Note: the PDK is modified. The flow below ran on IHP SG13G2 with a modified .lib file, in which the cells' delays, pin capacitances and power were randomly rescaled. The results are therefore not those of the original IHP SG13G2. The other PDK files (.lef, .gds, wire RC) are unchanged.

<file path="config.mk">
export PLATFORM = ihp-sg13g2
export DESIGN_NAME = left_shifter_seq_flat
export DESIGN_NICKNAME = d
export VERILOG_FILES = /design/src/rtl/left_shifter_seq_if.sv /design/src/rtl/left_shifter_seq.sv /design/src/flat_wrapper.sv
export SDC_FILE = /design/constraint.sdc
export NUM_CORES = 1
export LEC_CHECK = 0
export BUFFER_PORTS_ARGS = -buffer_cell sg13g2_buf_2
export CORE_AREA = 18 18 81 84
export CTS_CLUSTER_DIAMETER = 30
export DETAILED_ROUTE_END_ITERATION = 8
export DIE_AREA = 0 0 99 102
export GPL_ROUTABILITY_DRIVEN = 0
export HOLD_SLACK_MARGIN = 0.15
export LIB_FILES = /design/modified/sg13g2_stdcell_typ_1p20V_25C.lib
export PLACE_DENSITY = 0.65
export SLEW_MARGIN = 20
export SYNTH_ARGS = -nofsm -noshare
export SYNTH_HDL_FRONTEND = slang
export SYNTH_SLANG_ARGS = --single-unit
</file>
<file path="constraint.sdc">
create_clock -name clk -period 3.4 [get_ports clk]
set_clock_uncertainty 0.15 [all_clocks]
set_input_delay 0 -clock clk [delete_from_list [all_inputs] [get_ports clk]]
set_output_delay 0 -clock clk [all_outputs]
set_load 0.005 [all_outputs]
</file>
<file path="src/rtl/left_shifter_seq_if.sv">
// Request/result handshake bundle for the sequential left shifter.
// Master drives requests and the result acknowledge; slave is the shifter.
interface left_shifter_seq_if #(
    parameter int WIDTH = 8
);
    localparam int AW = $clog2(WIDTH);

    logic             in_valid;
    logic             in_ready;
    logic [WIDTH-1:0] in_data;
    logic [AW-1:0]    in_amt;
    logic             in_mode;
    logic             out_valid;
    logic             out_ready;
    logic [WIDTH-1:0] out_data;

    modport master (
        output in_valid, in_data, in_amt, in_mode, out_ready,
        input  in_ready, out_valid, out_data
    );

    modport slave (
        input  in_valid, in_data, in_amt, in_mode, out_ready,
        output in_ready, out_valid, out_data
    );
endinterface

</file>
<file path="src/rtl/left_shifter_seq.sv">
// Sequential left rotate / logical shifter, one bit position per cycle.
// Latency in_amt+1 cycles from accept to out_valid; result held in HOLD until out_ready.
module left_shifter_seq #(
    parameter int WIDTH = 8
) (
    input  logic                clk,
    input  logic                rst_n,
    left_shifter_seq_if.slave   bus,
    output logic                busy
);
    localparam int AW = $clog2(WIDTH);

    typedef enum logic [1:0] {
        IDLE  = 2'd0,
        SHIFT = 2'd1,
        HOLD  = 2'd2
    } state_t;

    typedef struct packed {
        logic [WIDTH-1:0] data;
        logic [AW-1:0]    cnt;
        logic             mode;
    } op_t;

    state_t state_q, state_d;
    op_t    op_q, op_d;
    logic   accept;

    // in_ready is a pure state decode so it never depends on in_valid
    assign bus.in_ready  = (state_q == IDLE) & rst_n;
    assign bus.out_valid = (state_q == HOLD) & rst_n;
    assign bus.out_data  = op_q.data;
    assign busy          = (state_q != IDLE) & rst_n;
    assign accept        = bus.in_valid & bus.in_ready;

    always_ff @(posedge clk) begin
        if (!rst_n) begin
            state_q <= IDLE;
            op_q    <= '0;
        end else begin
            state_q <= state_d;
            op_q    <= op_d;
        end
    end

    always_comb begin
        state_d = state_q;
        op_d    = op_q;
        case (state_q)
            IDLE: begin
                if (accept) begin
                    op_d.data = bus.in_data;
                    op_d.cnt  = bus.in_amt;
                    op_d.mode = bus.in_mode;
                    state_d   = (bus.in_amt == '0) ? HOLD : SHIFT;
                end
            end
            SHIFT: begin
                op_d.data = op_q.mode ? {op_q.data[WIDTH-2:0], 1'b0}
                                      : {op_q.data[WIDTH-2:0], op_q.data[WIDTH-1]};
                op_d.cnt  = op_q.cnt - 1'b1;
                // cnt of 0 cannot occur here; treating it as last step keeps SHIFT bounded
                if (op_q.cnt <= AW'(1)) begin
                    state_d = HOLD;
                end
            end
            HOLD: begin
                if (bus.out_ready) begin
                    state_d = IDLE;
                end
            end
            default: begin
                state_d = IDLE;
            end
        endcase
    end
endmodule

</file>
<file path="src/flat_wrapper.sv">
// flat-port wrapper written by rule: the top's interface ports become plain ports
module left_shifter_seq_flat 
#(
    parameter int WIDTH = 8
)
  (clk, rst_n, busy, bus_in_valid, bus_in_data, bus_in_amt, bus_in_mode, bus_out_ready, bus_in_ready, bus_out_valid, bus_out_data);
  left_shifter_seq_if #(.WIDTH(WIDTH)) bus_i ();
  input  logic clk;
  input  logic rst_n;
  output logic busy;
  input wire logic [$bits(bus_i.in_valid)-1:0] bus_in_valid;
  input wire logic [$bits(bus_i.in_data)-1:0] bus_in_data;
  input wire logic [$bits(bus_i.in_amt)-1:0] bus_in_amt;
  input wire logic [$bits(bus_i.in_mode)-1:0] bus_in_mode;
  input wire logic [$bits(bus_i.out_ready)-1:0] bus_out_ready;
  output wire logic [$bits(bus_i.in_ready)-1:0] bus_in_ready;
  output wire logic [$bits(bus_i.out_valid)-1:0] bus_out_valid;
  output wire logic [$bits(bus_i.out_data)-1:0] bus_out_data;
  assign bus_i.in_valid = bus_in_valid;
  assign bus_i.in_data = bus_in_data;
  assign bus_i.in_amt = bus_in_amt;
  assign bus_i.in_mode = bus_in_mode;
  assign bus_i.out_ready = bus_out_ready;
  assign bus_in_ready = bus_i.in_ready;
  assign bus_out_valid = bus_i.out_valid;
  assign bus_out_data = bus_i.out_data;
  left_shifter_seq #(.WIDTH(WIDTH)) u_core (.clk(clk), .rst_n(rst_n), .bus(bus_i), .busy(busy));
endmodule
</file>
<file path="ihp-sg13g2_excerpts/config.mk">
# Excerpt of ihp-sg13g2/config.mk
# A value set with ?= is a default, which the design's own settings replace.
export DONT_USE_CELLS += \
sg13g2_lgcp_1 \
sg13g2_sighold \
sg13g2_slgcp_1 \
sg13g2_dfrbp_2
export MIN_ROUTING_LAYER    ?= Metal2
export MAX_ROUTING_LAYER    ?= Metal5
</file>
<file path="ihp-sg13g2_excerpts/tech.lef">
# Excerpt of ihp-sg13g2/lef/sg13g2_tech.lef
LAYER Metal1
  TYPE ROUTING ;
  DIRECTION HORIZONTAL ;
  PITCH 0.42 ;
  WIDTH 0.16 ;
END Metal1
LAYER Metal2
  TYPE ROUTING ;
  DIRECTION VERTICAL ;
  PITCH 0.48 ;
  WIDTH 0.20 ;
END Metal2
LAYER Metal3
  TYPE ROUTING ;
  DIRECTION HORIZONTAL ;
  PITCH 0.42 ;
  WIDTH 0.20 ;
END Metal3
LAYER Metal4
  TYPE ROUTING ;
  DIRECTION VERTICAL ;
  PITCH 0.48 ;
  WIDTH 0.20 ;
END Metal4
LAYER Metal5
  TYPE ROUTING ;
  DIRECTION HORIZONTAL ;
  PITCH 0.42 ;
  WIDTH 0.20 ;
END Metal5
# Excerpt of ihp-sg13g2/lef/sg13g2_stdcell.lef
SITE CoreSite
  CLASS CORE ;
  SIZE 0.48 BY 3.78 ;
END CoreSite
</file>
<file path="ihp-sg13g2_excerpts/setRC.tcl">
# Excerpt of ihp-sg13g2/setRC.tcl
# Resistance in kohm and capacitance in pF, per um of wire. Final timing uses extracted values instead.
set_layer_rc -layer Metal2 -resistance 2.53519E-03 -capacitance 1.69121E-04
set_layer_rc -layer Metal3 -resistance 1.54329E-03 -capacitance 1.82832E-04
set_layer_rc -layer Metal4 -resistance 6.31424E-04 -capacitance 1.66454E-04
set_layer_rc -layer Metal5 -resistance 6.84051E-04 -capacitance 8.57431E-05
set_wire_rc -signal -resistance 2.07259E-03 -capacitance 1.73072E-04
set_wire_rc -clock -resistance 2.48603E-03 -capacitance 1.44812E-04
</file>
<file path="ihp-sg13g2_excerpts/modified/cells.lib">
/* Modified .lib (not the original IHP SG13G2 values) */
/* Excerpt of the modified library that the flow read. Cells: for some kinds of gate, the type with
   the most instances after synthesis of the first run. Some cells of the worst setup path after
   layout of the first run are included. Some of that path's arcs have their delay table, with only
   the index points near the path's slews and loads. Of an arc's conditions, only those that set its
   delay on the path are kept. Further tables are examples, with their first few index points only.
   Other cells, attributes and tables are omitted. */
/* /design/modified/sg13g2_stdcell_typ_1p20V_25C.lib (modified) */
library (sg13g2_stdcell_typ_1p20V_25C) {
  delay_model : table_lookup;
  capacitive_load_unit (1,pf);
  leakage_power_unit : "1pW";
  time_unit : "1ns";
  voltage_unit : "1V";
  nom_voltage : 1.2;
  power_lut_template (POWER_7x7ds1) {
    variable_1 : input_transition_time;
    variable_2 : total_output_net_capacitance;
  }
  lu_table_template (TIMING_DELAY_7x7ds1) {
    variable_1 : input_net_transition;
    variable_2 : total_output_net_capacitance;
  }
  power_lut_template (passive_POWER_7x1ds1) {
    variable_1 : input_transition_time;
  }
  cell (sg13g2_a21oi_1) {
    area : 9.072;
    cell_leakage_power : 263.297;
    pin (Y) {
      direction : "output";
      function : "!((A1*A2)+B1)";
      timing () {
        related_pin : "A2";
        timing_sense : negative_unate;
        timing_type : combinational;
        cell_rise (TIMING_DELAY_7x7ds1) {
          index_1 ("0.0186, 0.0966, 0.174");
          index_2 ("0.001, 0.0234, 0.039");
          values ( \
            "0.0538466, 0.182722, 0.271262", \
            "0.081462, 0.215244, 0.303922", \
            "0.0981333, 0.242526, 0.332058" \
          );
        }
      }
      internal_power () {
        related_pin : "B1";
        rise_power (POWER_7x7ds1) {
          index_1 ("0.0186, 0.0966");
          index_2 ("0.001, 0.0234, 0.039");
          values ( \
            "0.00233707, 0.00280336, 0.00276035", \
            "0.00227512, 0.00254401, 0.00259406" \
          );
        }
      }
    }
    pin (A1) {
      direction : "input";
      capacitance : 0.00349615;
      rise_capacitance : 0.00346367;
      fall_capacitance : 0.00352863;
    }
    pin (A2) {
      direction : "input";
      capacitance : 0.00353741;
      rise_capacitance : 0.00359115;
      fall_capacitance : 0.00348367;
    }
    pin (B1) {
      direction : "input";
      capacitance : 0.00333882;
      rise_capacitance : 0.00342061;
      fall_capacitance : 0.00325704;
    }
  }
  cell (sg13g2_a22oi_1) {
    area : 10.8486;
    pin (Y) {
      direction : "output";
      function : "!((A1*A2)+(B1*B2))";
      timing () {
        related_pin : "A2";
        timing_sense : negative_unate;
        timing_type : combinational;
        when : "(A1 * B1)";
        cell_fall (TIMING_DELAY_7x7ds1) {
          index_1 ("0.3294, 0.6408");
          index_2 ("0.001, 0.0234, 0.039");
          values ( \
            "0.125888, 0.262007, 0.335134", \
            "0.166042, 0.345636, 0.434366" \
          );
        }
      }
    }
    pin (A1) {
      direction : "input";
      capacitance : 0.00360019;
      rise_capacitance : 0.00357346;
      fall_capacitance : 0.00362691;
    }
    pin (A2) {
      direction : "input";
      capacitance : 0.003591;
      rise_capacitance : 0.00365059;
      fall_capacitance : 0.00353142;
    }
    pin (B1) {
      direction : "input";
      capacitance : 0.00352393;
      rise_capacitance : 0.00368306;
      fall_capacitance : 0.00336481;
    }
    pin (B2) {
      direction : "input";
      capacitance : 0.00349785;
      rise_capacitance : 0.0035714;
      fall_capacitance : 0.00342432;
    }
  }
  cell (sg13g2_and2_1) {
    area : 9.072;
    cell_leakage_power : 214.672;
    pin (X) {
      direction : "output";
      function : "(A*B)";
      timing () {
        related_pin : "A";
        timing_sense : positive_unate;
        timing_type : combinational;
        cell_rise (TIMING_DELAY_7x7ds1) {
          index_1 ("0.0186, 0.0966, 0.174");
          index_2 ("0.001, 0.0234, 0.039");
          values ( \
            "0.078894, 0.160748, 0.212754", \
            "0.1172, 0.200212, 0.252128", \
            "0.142337, 0.226332, 0.278517" \
          );
        }
      }
    }
    pin (A) {
      direction : "input";
      capacitance : 0.00322905;
      rise_capacitance : 0.00323135;
      fall_capacitance : 0.00322674;
    }
    pin (B) {
      direction : "input";
      capacitance : 0.00322087;
      rise_capacitance : 0.00328866;
      fall_capacitance : 0.00315308;
    }
  }
  cell (sg13g2_buf_1) {
    area : 7.2576;
    cell_leakage_power : 174.301;
    pin (X) {
      direction : "output";
      function : "A";
      timing () {
        related_pin : "A";
        timing_sense : positive_unate;
        timing_type : combinational;
        cell_fall (TIMING_DELAY_7x7ds1) {
          index_1 ("0.0186, 0.0966, 0.174");
          index_2 ("0.0234, 0.039, 0.0648");
          values ( \
            "0.111128, 0.147057, 0.206173", \
            "0.1464, 0.182398, 0.241561", \
            "0.168368, 0.204478, 0.263798" \
          );
        }
      }
    }
    pin (A) {
      direction : "input";
      capacitance : 0.0024671;
      rise_capacitance : 0.00249908;
      fall_capacitance : 0.00243511;
    }
  }
  cell (sg13g2_dfrbpq_1) {
    area : 48.9888;
    cell_leakage_power : 878.088;
    pin (Q) {
      direction : "output";
      function : "IQ";
      timing () {
        related_pin : "CLK";
        timing_sense : non_unate;
        timing_type : rising_edge;
        cell_fall (TIMING_DELAY_7x7ds1) {
          index_1 ("0.0186, 0.0966");
          index_2 ("0.001, 0.0234");
          values ( \
            "0.157371, 0.2133", \
            "0.195732, 0.25179" \
          );
        }
      }
    }
    pin (CLK) {
      direction : "input";
      capacitance : 0.0026035;
      rise_capacitance : 0.00279119;
      fall_capacitance : 0.00238453;
      internal_power () {
        rise_power (passive_POWER_7x1ds1) {
          index_1 ("0.0186, 0.0966, 0.174");
          values ( \
            "0.0153551, 0.0148181, 0.0148548" \
          );
        }
      }
    }
    pin (D) {
      direction : "input";
      capacitance : 0.00133444;
      rise_capacitance : 0.00132496;
      fall_capacitance : 0.00134394;
    }
    pin (RESET_B) {
      direction : "input";
      capacitance : 0.00478146;
      rise_capacitance : 0.00479079;
      fall_capacitance : 0.00477368;
    }
    ff (IQ,IQN) {
      clear : "RESET_B'";
      clocked_on : "CLK";
      next_state : "D";
    }
  }
  cell (sg13g2_dlygate4sd3_1) {
    area : 16.3296;
    pin (X) {
      direction : "output";
      function : "A";
      timing () {
        related_pin : "A";
        timing_sense : positive_unate;
        timing_type : combinational;
        cell_fall (TIMING_DELAY_7x7ds1) {
          index_1 ("0.0966, 0.174");
          index_2 ("0.001, 0.0234, 0.039");
          values ( \
            "0.414137, 0.494578, 0.534704", \
            "0.451365, 0.53187, 0.572596" \
          );
        }
      }
    }
    pin (A) {
      direction : "input";
      capacitance : 0.00163691;
      rise_capacitance : 0.00161664;
      fall_capacitance : 0.00165718;
    }
  }
  cell (sg13g2_inv_1) {
    area : 5.4432;
    cell_leakage_power : 97.0249;
    pin (Y) {
      direction : "output";
      function : "!(A)";
      timing () {
        related_pin : "A";
        timing_sense : negative_unate;
        timing_type : combinational;
        cell_rise (TIMING_DELAY_7x7ds1) {
          index_1 ("0.0186, 0.0966, 0.174");
          index_2 ("0.001, 0.0234, 0.039");
          values ( \
            "0.0275567, 0.113762, 0.171704", \
            "0.0533768, 0.170688, 0.230938", \
            "0.0662755, 0.21578, 0.283058" \
          );
        }
      }
    }
    pin (A) {
      direction : "input";
      capacitance : 0.00346961;
      rise_capacitance : 0.00353223;
      fall_capacitance : 0.00340701;
    }
  }
  cell (sg13g2_nand2b_1) {
    area : 9.072;
    cell_leakage_power : 180.065;
    pin (Y) {
      direction : "output";
      function : "!(!A_N*B)";
      timing () {
        related_pin : "A_N";
        timing_sense : positive_unate;
        timing_type : combinational;
        cell_rise (TIMING_DELAY_7x7ds1) {
          index_1 ("0.0186, 0.0966");
          index_2 ("0.001, 0.0234, 0.039");
          values ( \
            "0.0432346, 0.0975773, 0.1337", \
            "0.0709161, 0.125733, 0.16201" \
          );
        }
      }
    }
    pin (A_N) {
      direction : "input";
      capacitance : 0.00255609;
      rise_capacitance : 0.00259019;
      fall_capacitance : 0.00252198;
    }
    pin (B) {
      direction : "input";
      capacitance : 0.00344892;
      rise_capacitance : 0.00358383;
      fall_capacitance : 0.00331403;
    }
  }
  cell (sg13g2_nor2_1) {
    area : 7.2576;
    cell_leakage_power : 135.165;
    pin (Y) {
      direction : "output";
      function : "!(A+B)";
    }
    pin (A) {
      direction : "input";
      capacitance : 0.00331434;
      rise_capacitance : 0.00328328;
      fall_capacitance : 0.00334541;
    }
    pin (B) {
      direction : "input";
      capacitance : 0.00318178;
      rise_capacitance : 0.00326212;
      fall_capacitance : 0.00310142;
    }
  }
  cell (sg13g2_nor4_2) {
    area : 21.7728;
    pin (Y) {
      direction : "output";
      function : "!(A+B+C+D)";
      timing () {
        related_pin : "A";
        timing_sense : negative_unate;
        timing_type : combinational;
        cell_rise (TIMING_DELAY_7x7ds1) {
          index_1 ("0.0186, 0.0966, 0.174");
          index_2 ("0.001, 0.0468, 0.078");
          values ( \
            "0.134557, 0.467198, 0.690298", \
            "0.165359, 0.498665, 0.722566", \
            "0.18551, 0.522301, 0.746456" \
          );
        }
      }
    }
    pin (A) {
      direction : "input";
      capacitance : 0.00627718;
      rise_capacitance : 0.00620466;
      fall_capacitance : 0.00634969;
    }
    pin (B) {
      direction : "input";
      capacitance : 0.0062317;
      rise_capacitance : 0.00621279;
      fall_capacitance : 0.00625061;
    }
    pin (C) {
      direction : "input";
      capacitance : 0.00618255;
      rise_capacitance : 0.00621316;
      fall_capacitance : 0.00615193;
    }
    pin (D) {
      direction : "input";
      capacitance : 0.00603203;
      rise_capacitance : 0.00623336;
      fall_capacitance : 0.00583069;
    }
  }
  cell (sg13g2_o21ai_1) {
    area : 9.072;
    cell_leakage_power : 167.165;
    pin (Y) {
      direction : "output";
      function : "!((A1+A2)*B1)";
      timing () {
        related_pin : "A1";
        timing_sense : negative_unate;
        timing_type : combinational;
        cell_rise (TIMING_DELAY_7x7ds1) {
          index_1 ("0.0186, 0.0966");
          index_2 ("0.001, 0.0234, 0.039");
          values ( \
            "0.0614942, 0.205737, 0.304505", \
            "0.0877204, 0.235549, 0.334578" \
          );
        }
      }
      internal_power () {
        related_pin : "B1";
        rise_power (POWER_7x7ds1) {
          index_1 ("0.0186, 0.0966, 0.174");
          index_2 ("0.001, 0.0234, 0.039");
          values ( \
            "0.00255469, 0.00332939, 0.00331789", \
            "0.00232333, 0.00297335, 0.00303214", \
            "0.00254701, 0.00275514, 0.00296083" \
          );
        }
      }
    }
    pin (A1) {
      direction : "input";
      capacitance : 0.00404586;
      rise_capacitance : 0.00415702;
      fall_capacitance : 0.0039347;
    }
    pin (A2) {
      direction : "input";
      capacitance : 0.00400872;
      rise_capacitance : 0.00423305;
      fall_capacitance : 0.00378439;
    }
    pin (B1) {
      direction : "input";
      capacitance : 0.00385156;
      rise_capacitance : 0.00395954;
      fall_capacitance : 0.00374357;
    }
  }
  cell (sg13g2_tiehi) {
    area : 7.2576;
    cell_leakage_power : 96.9704;
    pin (L_HI) {
      direction : "output";
      function : "1";
    }
  }
  cell (sg13g2_xnor2_1) {
    area : 14.5152;
    cell_leakage_power : 253.197;
    pin (Y) {
      direction : "output";
      function : "!(A^B)";
      timing () {
        related_pin : "A";
        timing_sense : non_unate;
        timing_type : combinational;
        cell_rise (TIMING_DELAY_7x7ds1) {
          index_1 ("0.0186, 0.0966, 0.174");
          index_2 ("0.001, 0.0234");
          values ( \
            "0.0728908, 0.249796", \
            "0.109797, 0.292901", \
            "0.132723, 0.330132" \
          );
        }
      }
    }
    pin (A) {
      direction : "input";
      capacitance : 0.00730833;
      rise_capacitance : 0.00735147;
      fall_capacitance : 0.00726518;
    }
    pin (B) {
      direction : "input";
      capacitance : 0.0066148;
      rise_capacitance : 0.00664249;
      fall_capacitance : 0.00658711;
    }
  }
}
</file>
# results with the modified .lib
* The excerpt's cells in the synthesized netlist of the first run
** Instances and area
- o21ai_1 :: number 21, area 190.5 um^2
- dfrbpq_1 :: number 14, area 685.8 um^2
- a21oi_1 :: number 12, area 108.9 um^2
- buf_1 :: number 10, area 72.6 um^2
- nand2b_1 :: number 9, area 81.6 um^2
- nor2_1 :: number 5, area 36.3 um^2
- a22oi_1 :: number 4, area 43.4 um^2
- and2_1 :: number 3, area 27.2 um^2
- inv_1 :: number 3, area 16.3 um^2
- nor4_2 :: number 1, area 21.8 um^2
- xnor2_1 :: number 1, area 14.5 um^2
- tiehi :: number 1, area 7.3 um^2
- other types (11) :: number 16, area 215.9 um^2
- total :: number 100, area 1522.1 um^2

* Worst setup path after layout of the first run, arc by arc
Extracted parasitics: loads include the wires, and delays are computed at the effective capacitance, not at the whole load.
** Start of the path
- Path kind :: register to register
- Clock arrival at the launching flip-flop :: 0.1757 ns
** Arc by arc
- dfrbpq_1 :: timing arc CLK -> Q, edge in and out rise -> fall, input wire delay 0.0000 ns, slew at the input 0.0772 ns, fanout 4, load 0.0186 pF, arc delay 0.2301 ns
- buf_1 :: timing arc A -> X, edge in and out fall -> fall, input wire delay 0.0002 ns, slew at the input 0.0662 ns, fanout 7, load 0.0336 pF, arc delay 0.1558 ns
- nor4_2 :: timing arc A -> Y, edge in and out fall -> rise, input wire delay 0.0006 ns, slew at the input 0.1128 ns, fanout 6, load 0.0326 pF, arc delay 0.4001 ns
- a22oi_1 :: timing arc A2 -> Y, edge in and out rise -> fall, input wire delay 0.0003 ns, slew at the input 0.3880 ns, fanout 1, load 0.0054 pF, arc delay 0.1616 ns
- dlygate4sd3_1 :: timing arc A -> X, edge in and out fall -> fall, input wire delay 0.0001 ns, slew at the input 0.0994 ns, fanout 1, load 0.0044 pF, arc delay 0.4276 ns
- a21oi_1 :: timing arc A2 -> Y, edge in and out fall -> rise, input wire delay 0.0000 ns, slew at the input 0.0420 ns, fanout 1, load 0.0028 pF, arc delay 0.0728 ns
- dlygate4sd3_1 :: timing arc A -> X, edge in and out rise -> rise, input wire delay 0.0000 ns, slew at the input 0.0546 ns, fanout 1, load 0.0031 pF, arc delay 0.3821 ns
** At the end point
- Arrival :: 2.0071 ns
- Data required time :: 3.3189 ns
- Path slack :: 1.3118 ns

# results with the modified .lib
==> impl.org, run 1 <==
** Die
- Floorplan die area :: 0.0101 sq mm
- In this run the core area contains 17 standard-cell rows.
- Initial Utilization :: 38.0%
- Tap insertion was completed with 0 tapcells.
- In this run the standard cell core region covers 0.00401 sq mm.
- Die Height :: 102 microns
- DIE WIDTH :: 99 microns
- Pin placement for this block handled 27 I/O pins.

** Detailed routing
- Metal4 WL :: 58 microns
- In this run the remaining antenna-violating nets after routing total 0.
- Post-detailed-routing wire length :: 3.50 mm
- Detailed-route DRC error count :: 0
- Average vias per placed instance :: 5.26
- The detailed router put a total of 2.06 mm of wire on Metal2.
- Number of search-and-repair iterations in the first detailed-routing pass :: 4
- Detailed routing placed a total of 1.39 mm of wire on Metal3.
- The detailed router placed 868 vias in this run.
- Avg WL per Cell :: 21.2 microns
- For this block, the initial DRC count from the detailed router was 63.

** Status
- The flow ran to the end, and the final reports show no timing, DRC or antenna violations.

** Job
- Max-cap violations in this run came to 0.

** Timing
- Final Slew Violations :: 0
- Counting I/O delays and the setup requirement, the final critical path takes 2.09 ns.
- Setup repair after global routing missed its margin :: no
- After layout, the worst path uses 61.4% of the clock period.
- The worst pin sits at a relative slew slack of 84.5%.
- Peak Freq :: 479 MHz
- Adding up every negative setup slack in the final design gives 0 ns.
- Worst Tran Pin Value :: 0.388 ns
- Final count of negative-setup-slack endpoints :: 0
- Count of final hold-check violations :: 0
- The number of max-fanout violations in the final report came to 0.

** CTS
- Clk buf depth :: 2
- H-tree depth :: 1
- The tree is rooted in a buf_2.
- Clock latency on the worst-skew pair :: 0.18 ns
- Clock tree synthesis inserted a total of 3 buffers.
- TritonCTS built the clock tree.
- Clock edge transition at the registers on the reported setup and hold paths :: 0.08 ns
- The tree built by TritonCTS fans out to 14 sinks.

** Logic synthesis
- Gate count after technology mapping :: 100
- Most common flop cell mapped by yosys :: dfrbpq_1
- Syn avg cell area :: 15.2 sq um
- Count of different cell masters after synthesis :: 23
- Summed over its instances, the top area cell type makes up 45.1% of the synthesized netlist area.
- Synth Cell Area :: 0.00152 sq mm
- By area the synthesized netlist is led by dfrbpq_1, o21ai_1, a21oi_1, nand2b_1, buf_1.
- Part of the Yosys area used for sequential elements :: 45.1%
- Number of flip-flops and latches in the synthesized netlist :: 14
- For this run, the number of Yosys warnings is 1.
- The biggest area contributor in the post-synthesis netlist is dfrbpq_1.

** Global routing
- Total track usage :: 5.15%
- Pin count of the biggest net entering global routing :: 9
- Antenna violations before repair :: 0
- The via count of the first global-routing pass came to 876.
- First-pass GRT wire length :: 5.77 mm
- Overflow left after global routing :: 0

** Setup path
- STA classifies the critical path startpoint as a register.
- Top cell by count, worst path :: dlygate4sd3_1
- Largest fanout of any net on the critical path :: 7
- The slowest stage of the critical path belongs to the cell dlygate4sd3_1.
- Startpoint of the worst setup timing path :: u_core.state_q[0]
- The number of cells on the worst reg-to-reg path is 6.
- Cell chain of the critical path :: buf_1 -> nor4_2 -> a22oi_1 -> dlygate4sd3_1 -> a21oi_1 -> dlygate4sd3_1
- CP required :: 3.32 ns
- Setup Crit Path Kind :: register to register
- Arrival time of data at the critical path endpoint :: 2.01 ns
- Source of the worst register-to-register timing path :: u_core.state_q[0]
- In this design, the stage delay of the slowest critical-path cell is 0.43 ns.
- Type of element capturing the critical path :: register

** Layout
- Of the cells placed in the final design, the portion with a size suffix greater than 1 is 20.0%.
- Fillers :: 236
- Diodes inserted :: 0
- The library cells used most frequently in the layout, excluding fill and tap cells, are dlygate4sd3_1, buf_2, o21ai_1.
- Commonest non-fill, non-tap cell in the layout :: dlygate4sd3_1
- Compared with the post-synthesis result, the final layout area differs by 49.2%.
- Number of nets in the layout :: 183
- For this run, the share of the core covered by cells in the final layout is 56.7%.

** Worst hold path
- The worst hold path was traced through 2 stages.
- Path type of the worst min-delay path :: register to register
- Hold path startpoint :: u_core.bus.out_data[6]

** Pwr
- The worst-case IR drop observed on VDD is 1.65 mV.
- Static power due to leakage :: 204 nW
- Total power for the finished layout comes to 0.000513 W.
- PwrDens :: 226 mW/mm^2

** Place
- Buffers on Ports :: 26
- After legalization and detailed placement, the total HPWL measured 2.36 mm.
==> cells by family (layout without fill, tap and decap cells) <==
family                    count (synthesis)  count (layout)  synth area share [%]
AOI/OAI and AO/OA                        38              38                  23.5
and+or+nand+nor                          28              28                  16.9
buffers and inverters                    17              69                  12.2
DFF                                      14              14                  45.1
xor gates and xnor gates                  2               2                  1.91
other                                     1              14                 0.477
==> worst max-delay path, delay by kind of cell (launching register included) <==
kind / cells / cell delay, ns
AOI/OAI and AO/OA: 2 / 0.23
buffers and inverters: 3 / 0.97
DFF: 1 / 0.23
and+or+nand+nor: 1 / 0.40
==> metrics by stage <==
stage                     cells  hold slack, ns  instance area [sq um]  worst slack [ns]
after floorplan             113         -0.0602                   1620              2.34
after global placement      131          0.0297                   1740              2.11
after detailed placement    131          0.0305                   1740              2.09
after CTS                   165           0.222                   2270              1.36
after global routing        165           0.240                   2270              1.18
final                       165           0.217                   2270              1.31
==> metal layers <==
metal	global-route usage, %	share of wire (%)	vias to the layer above
Metal4	0	1.7	0
Metal1	-	-	463
Metal2	14.4	59	385
Metal3	6.95	40	20
Metal5	0	0	-
==> what timing repair did <==
item / 4_1_cts / 5_1_grt
hold buffers: 31 / 0
hold endpoints to repair: 17 / 0
resized for setup: 0 / 0
setup buffers: 0 / 0
==> where the power goes <==
part / total, W / switching (W) / internal, W
sequential: 0.000351 / 0.0000129 / 0.000338
combinational: 0.000109 / 0.0000427 / 0.0000661
clock: 0.0000531 / 0.0000325 / 0.0000205
total: 0.000513 / 0.0000881 / 0.000425
==> area by class of cell <==
cell class / instances / area, sq um / area share (%)
clock buffers: 3 / 27.2 / 1.20
repair buffers: 62 / 778 / 34.3
inverters: 4 / 34.5 / 1.52
tie cells: 14 / 102 / 4.47
multi-input cells: 68 / 644 / 28.4
flip-flops and latches: 14 / 686 / 30.2
==> cells in the mapped netlist, drive strengths merged, types with 3 or more instances <==
| library cell | n |
|---|---|
| o21ai | 21 |
| dfrbpq | 14 |
| buf | 13 |
| a21oi | 12 |
| nand2b | 9 |
| nor2 | 6 |
| a22oi | 4 |
| inv | 4 |
| and2 | 3 |
| nand2 | 3 |
| nor2b | 3 |
| nor3 | 3 |
==> worst paths after layout <==
path                                               end  slack [ns]
worst max-delay path            u_core.bus.out_data[0]        1.31
worst min-delay path            u_core.bus.out_data[6]        0.22
worst max register to register  u_core.bus.out_data[0]        1.31
worst min register to register  u_core.bus.out_data[6]        0.22
==> state kept, by name, indices dropped and copies added, names as in the netlist <==
name                 flops
u_core.bus.out_data      8
u_core.state_q           2
u_core.op_q              4
Note: power is estimated with default switching activity, not from simulation.
==> inputs of run 2 (changes only) <==
- clock period: 3.4 -> 2.1 ns (I/O delays scaled with it)
# results with the modified .lib
==> impl.org, run 2 (synthesis results as in run 1) <==
** Die
- The die area was 0.0101 sq mm (unchanged).
- Area of the core :: 0.00401 sq mm (unchanged)
- The die width is 99 microns (unchanged).
- Die Height :: 102 microns (unchanged)
- The starting density of the core came to 38.0% (unchanged).
- The number of tapcells was 0 (unchanged).
- The cell row count came to 17 (unchanged).
- The number of ports placed on the die boundary was 27 (unchanged).

** Job
- The number of max-capacitance violations reported is 0 (unchanged).

** Layout
- The sequential cell area was 686 sq um (unchanged).
- The finished layout cell area came to 0.00228 sq mm (+0.48%).
- Share of layout cells above drive strength 1 :: 21.0% (+0.96 points)
- Number of nets in the layout :: 185 (+1.1%)
- Combined area of the multi-input logic cells :: 648 sq um (+0.56%)
- Commonest non-fill, non-tap cells in the layout :: buf_2, dlygate4sd3_1, o21ai_1
- Diodes inserted :: 0 (unchanged)
- Fillers :: 226 (-4.2%)
- The area growth from synthesis to layout is 49.9%.
- The flip-flop count of the largest register after layout was 8 (unchanged).

** Global routing
- Pin count of the biggest net entering global routing :: 9 (unchanged)
- The initial antenna violation count is 0 (unchanged).
- The via count of the first global-routing pass was 920 (+5.0%).
- The final global-route overflow total is 0 (unchanged).
- Total track usage :: 5.28% (+0.13 points)
- First-pass GRT wire length :: 5.85 mm (+1.2%)

** Place
- The half-perimeter wire length of the detailed placement result is 2.38 mm (+0.66%).
- The post-place instance area is 0.00174 sq mm (unchanged).
- Post-placement worst setup slack :: 0.785 ns (-1.30 ns)
- Buffers on Ports :: 26 (unchanged)

** Timing
- The number of max-fanout violations in the final report was 0 (unchanged).
- Peak Freq :: 519 MHz (+8.3%)
- The worst slack on hold paths was 0.216 ns (-0.000700 ns).
- Setup repair after global routing missed its margin :: no
- The count of final hold-check violations came to 0 (unchanged).
- The tightest slew margin relative to the limit came to 89.8% (+5.3 points).
- The slew at the pin closest to its max-slew limit came to 0.255 ns (-0.133 ns).
- The number of max-slew violations in the final report was 0 (unchanged).
- Min Clock Period, post-route :: 1.93 ns (-0.160 ns)
- Final Cycle Share :: 91.8% (+30 points)
- The final total negative setup slack came to 0 ns (unchanged).
- Final worst slack :: 0.172 ns (-1.14 ns)
- The number of failing setup endpoints in the final timing report is 0 (unchanged).

** Status
- The run finished with clean final reports.

** Detailed routing
- Via count of the routed design :: 872 (+0.46%)
- The average routed wire per standard cell is 20.8 microns (-2.1%).
- The wire length after detailed routing is 3.47 mm (-0.94%).
- The post-detailed-route DRC marker count came to 0 (unchanged).
- The number of vias per cell was 5.22 (-0.74%).
- The number of iterations in the first detailed-routing pass is 4 (unchanged).
- The number of nets with antenna violations after detailed routing came to 0 (unchanged).
- The number of DRC violations after detailed-routing iteration 0 came to 84 (+33%).

** Setup path
- Type of element capturing the critical path :: register
- Largest fanout of any net on the critical path :: 7 (unchanged)
- The slowest stage of the critical path belongs to the cell dlygate4sd3_1.
- Cell chain of the critical path :: buf_1 -> nor4_2 -> buf_2 -> a22oi_1 -> dlygate4sd3_1 -> a21oi_1 -> dlygate4sd3_1
- Setup Crit Path Kind :: register to register
- The delay contributed by the slowest stage of the critical path was 0.42 ns (about the same).
- The worst setup path is launched from a register.
- The data required time at the worst endpoint is 2.02 ns (-1.30 ns).
- Top cell by count, worst path :: dlygate4sd3_1
- The data arrival time at the worst-slack endpoint is 1.85 ns (-0.16 ns).

** Pwr
- Switching power as a share of total power :: 17.1% (-0.021 points)
- The worst supply voltage drop on vdd is 2.47 mV (+50%).
- The reported leakage power came to 207 nW (+1.4%).
- PwrDens :: 365 mW/mm^2 (+61%)
- Switching power of the nets :: 0.000143 W (+62%)
- Sequential Power Share :: 68.3% (about the same)
- Combinational fraction of design power :: 21.3% (about the same)
- Internal Power :: 0.000689 W (+62%)
- The part of the power in the clock network came to 10.4% (about the same).

** CTS
- Clk buf depth :: 2 (unchanged)
- Number of buffers created by CTS :: 3 (unchanged)
- Clock latency on the worst-skew pair :: 0.18 ns (about the same)
- The post-CTS clock slew at the launch and capture registers of the worst setup and hold paths was 0.08 ns (about the same).
- Clock tree from TritonCTS :: built
- Clk root buf :: buf_2
- Sink Count :: 14 (unchanged)
- H-tree depth :: 1 (unchanged)

** Worst hold path
- Path type of the worst min-delay path :: register to register
run 2: metrics by stage:
step	cells	total power, W	utilization (%)
global route	167	0.000864	56.9
detailed placement	131	0.000699	43.3
CTS	164	0.000830	56.2
floorplan	113	0.000667	-
finish	167	0.000832	56.9
global placement	131	0.000696	43.3
run 2: routing by layer:
layer   global-route usage [%]  vias up  wire, microns
Metal4                       0        0             76
Metal5                       0        -              0
Metal1                       -      466              -
Metal2                    14.5      388           2030
Metal3                    7.36       18           1360
run 2: worst paths after layout:
check,start,to,slack (ns),cells past startpoint
max,u_core.state_q[0],u_core.op_q[2],0.17,7
min,u_core.bus.out_data[6],u_core.bus.out_data[6],0.22,2
max reg2reg,u_core.state_q[0],u_core.op_q[2],0.17,7
min reg2reg,u_core.bus.out_data[6],u_core.bus.out_data[6],0.22,2
run 2: worst max-delay path: cells and delay by family, from the launching register on:
family	cells	cell delay, ns
compound gates	2	0.16
simple gates	1	0.17
flops	1	0.23
buf+inv	4	1.11
run 2: cell type report:
type	instances	area share [%]
Sequential cell	14	30.0
Clock buffer	3	1.19
Inverter	4	1.51
Timing Repair Buffer	64	34.4
Tie cell	14	4.45
Multi-Input combinational cell	68	28.4
run 2: power by group through the flow:
stage	sequential [W]	combinational [W]	clock (W)
5_1_grt	0.000570	0.000194	0.000100
4_1_cts	0.000567	0.000172	0.0000913
6_report	0.000569	0.000177	0.0000863
2_1_floorplan	0.000574	0.0000930	0
3_5_place_dp	0.000579	0.000120	0
3_3_place_gp	0.000578	0.000117	0
run 2: what timing repair did:
action                                  4_1_cts  5_1_grt
hold endpoints to repair                     17        0
hold buffers                                 30        0
endpoints found under the setup margin        0        3
resized for setup                             0        1
setup buffers                                 0        3
==> inputs of run 3 (changes only) <==
- RECOVER_POWER: unset -> 50
# results with the modified .lib
==> impl.org, run 3 (synthesis results as in run 1) <==
** Setup path
- The data required time at the worst endpoint is 2.02 ns (about the same).
- Setup Crit Path Kind :: register to register
- The maximum fanout along the worst path came to 7 (unchanged).
- The depth of the most critical reg-to-reg path was 6 (-1).
- Traced cell by cell, the critical path runs through buf_1 -> nor2b_2 -> a22oi_1 -> dlygate4sd3_1 -> a21oi_1 -> dlygate4sd3_1.
- Launching element type of the critical path :: register
- Top cell by count, worst path :: dlygate4sd3_1
- Type of element capturing the critical path :: register
- Slowest stage cell, crit path :: dlygate4sd3_1
- Arrival time of data at the critical path endpoint :: 1.85 ns (about the same)
- The delay contributed by the slowest stage of the critical path was 0.42 ns (about the same).

** Place
- The number of cells in the design after placement came to 131 (unchanged).
- The port buffer count is 26 (unchanged).
- The half-perimeter wire length of the detailed placement result came to 2.38 mm (unchanged).
- The pre-CTS setup slack was 0.785 ns (unchanged).
- The post-place instance area is 0.00174 sq mm (unchanged).

** CTS
- The post-CTS clock slew at the launch and capture registers of the worst setup and hold paths came to 0.08 ns (about the same).
- The level count of the clock H-tree came to 1 (unchanged).
- Clk root buf :: buf_2
- Number of buffers created by CTS :: 3 (unchanged)
- Clock latency on the worst-skew pair :: 0.18 ns (about the same)
- Sink Count :: 14 (unchanged)
- TritonCTS built the clock tree.
- The number of buffers on the longest clock path came to 2 (unchanged).

** Layout
- The number of fill cells came to 232 (+2.7%).
- Combined flip-flop and latch cell area :: 686 sq um (unchanged)
- The finished layout cell area came to 0.00226 sq mm (-0.80%).
- Post-Layout Cell Count :: 167 (unchanged)
- In the layout the commonest cells are dlygate4sd3_1, o21ai_1, buf_2.
- The count of inserted antenna diode cells was 0 (unchanged).
- From synthesis to final layout, the design area changed by 48.7%.
- The fraction of layout instances using a drive strength above 1 is 15.0% (-6.0 points).
- The number of nets in the layout is 185 (unchanged).
- Commonest non-fill, non-tap cell in the layout :: dlygate4sd3_1
- The multi-input logic area came to 648 sq um (unchanged).
- Number of flip-flops under the largest register name :: 8 (unchanged)

** Die
- The number of ports placed on the die boundary is 27 (unchanged).
- The starting density of the core was 38.0% (unchanged).
- The placeable core area came to 0.00401 sq mm (unchanged).
- The die width was 99 microns (unchanged).
- Number of well taps :: 0 (unchanged)
- Number of rows created at floorplan :: 17 (unchanged)
- Die Height :: 102 microns (unchanged)
- Floorplan die area :: 0.0101 sq mm (unchanged)

** Global routing
- Total track usage :: 5.28% (unchanged)
- The largest net degree at the start of global routing was 9 (unchanged).
- The initial antenna violation count is 0 (unchanged).
- Number of global-route vias before repair :: 920 (unchanged)
- Overflow left after global routing :: 0 (unchanged)
- First-pass GRT wire length :: 5.85 mm (unchanged)

** Worst hold path
- Worst hold path stage count :: 2 (unchanged)
- The tightest min-delay check is of the register to register type.

** Pwr
- The worst supply voltage drop on vdd came to 2.37 mV (-4.2%).
- Static power due to leakage :: 206 nW (-0.31%)
- The post-route total power was 0.000827 W (-0.66%).
- PwrDens :: 365 mW/mm^2 (+0.13%)

** Detailed routing
- Average vias per placed instance :: 5.21 (-0.23%)
- The detailed-routing wirelength on Metal2 is 1.95 mm (-4.0%).
- Avg WL per Cell :: 20.7 microns (-0.29%)
- Metal4 WL :: 126 microns (+66%)
- Via count of the routed design :: 870 (-0.23%)
- Post-route antenna net violation count :: 0 (unchanged)
- In this run the top signal layer used is Metal4.
- Metal3 wire length :: 1.39 mm (+1.6%)
- The number of DRC violations after detailed-routing iteration 0 was 89 (+6.0%).
- The wire length after detailed routing was 3.46 mm (-0.29%).
- The number of iterations in the first detailed-routing pass is 4 (unchanged).
- The post-detailed-route DRC marker count came to 0 (unchanged).

** Timing
- Final Slew Violations :: 0 (unchanged)
- Final count of negative-setup-slack endpoints :: 0 (unchanged)
- Worst Tran Pin Value :: 0.252 ns (-0.00297 ns)
- Setup repair after global routing left no endpoint under its margin.
- Max-fanout violation count :: 0 (unchanged)
- Final worst slack :: 0.175 ns (+0.00270 ns)
- Peak Freq :: 519 MHz (+0.14%)
- The final total negative setup slack was 0 ns (unchanged).
- Count of final hold-check violations :: 0 (unchanged)
- The post-route fraction of the period consumed by the critical path is 91.7% (-0.13 points).
- Relative slew slack :: 90.0% (+0.12 points)
- The minimum clock period after layout is 1.93 ns (-0.00270 ns).

** Job
- MaxCap Viol Count :: 0 (unchanged)

** Status
- The run finished with clean final reports.
[run 3: layout make-up]
type	instances	share of cell area (%)
flip-flops and latches	14	30.3
inverters	4	1.52
clock buffers	3	1.20
multi-input cells	68	28.6
tie cells	14	4.49
repair buffers	64	33.9
[run 3: worst max-delay path, delay by kind of cell, from the launching register on]
kind            cells  cell delay, ns
flops               1            0.24
buf+inv             3            0.98
simple gates        1            0.27
compound gates      2            0.17
[run 3: metal layers]
metal | vias to the layer above | track usage [%]
Metal3 | 19 | 7.36
Metal1 | 467 | -
Metal2 | 384 | 14.5
Metal4 | 0 | 0
Metal5 | - | 0
[run 3: what timing repair did]
action                     in CTS  in global routing
setup endpoints to repair       0                  3
hold endpoints to repair       17                  0
setup buffers                   0                  3
gates resized for setup         0                  1
hold buffers                   30                  0
[run 3: final timing paths]
check	to	startpoint	slack (ns)
max	u_core.op_q[2]	u_core.state_q[0]	0.17
min	u_core.bus.out_data[6]	u_core.bus.out_data[6]	0.22
max reg2reg	u_core.op_q[2]	u_core.state_q[0]	0.17
min reg2reg	u_core.bus.out_data[6]	u_core.bus.out_data[6]	0.22
[run 3: power breakdown]
part,switching [W],internal [W]
registers,0.0000202,0.000548
clock network,0.0000524,0.0000332
logic,0.0000691,0.000103
total,0.000142,0.000685
[run 3: per-stage QoR]
stage                     hold WS [ns]  utilization [%]
after floorplan                -0.0602                -
after global placement          0.0297             43.3
after detailed placement        0.0335             43.3
after CTS                        0.221             56.2
after global routing             0.240             56.5
final                            0.216             56.5
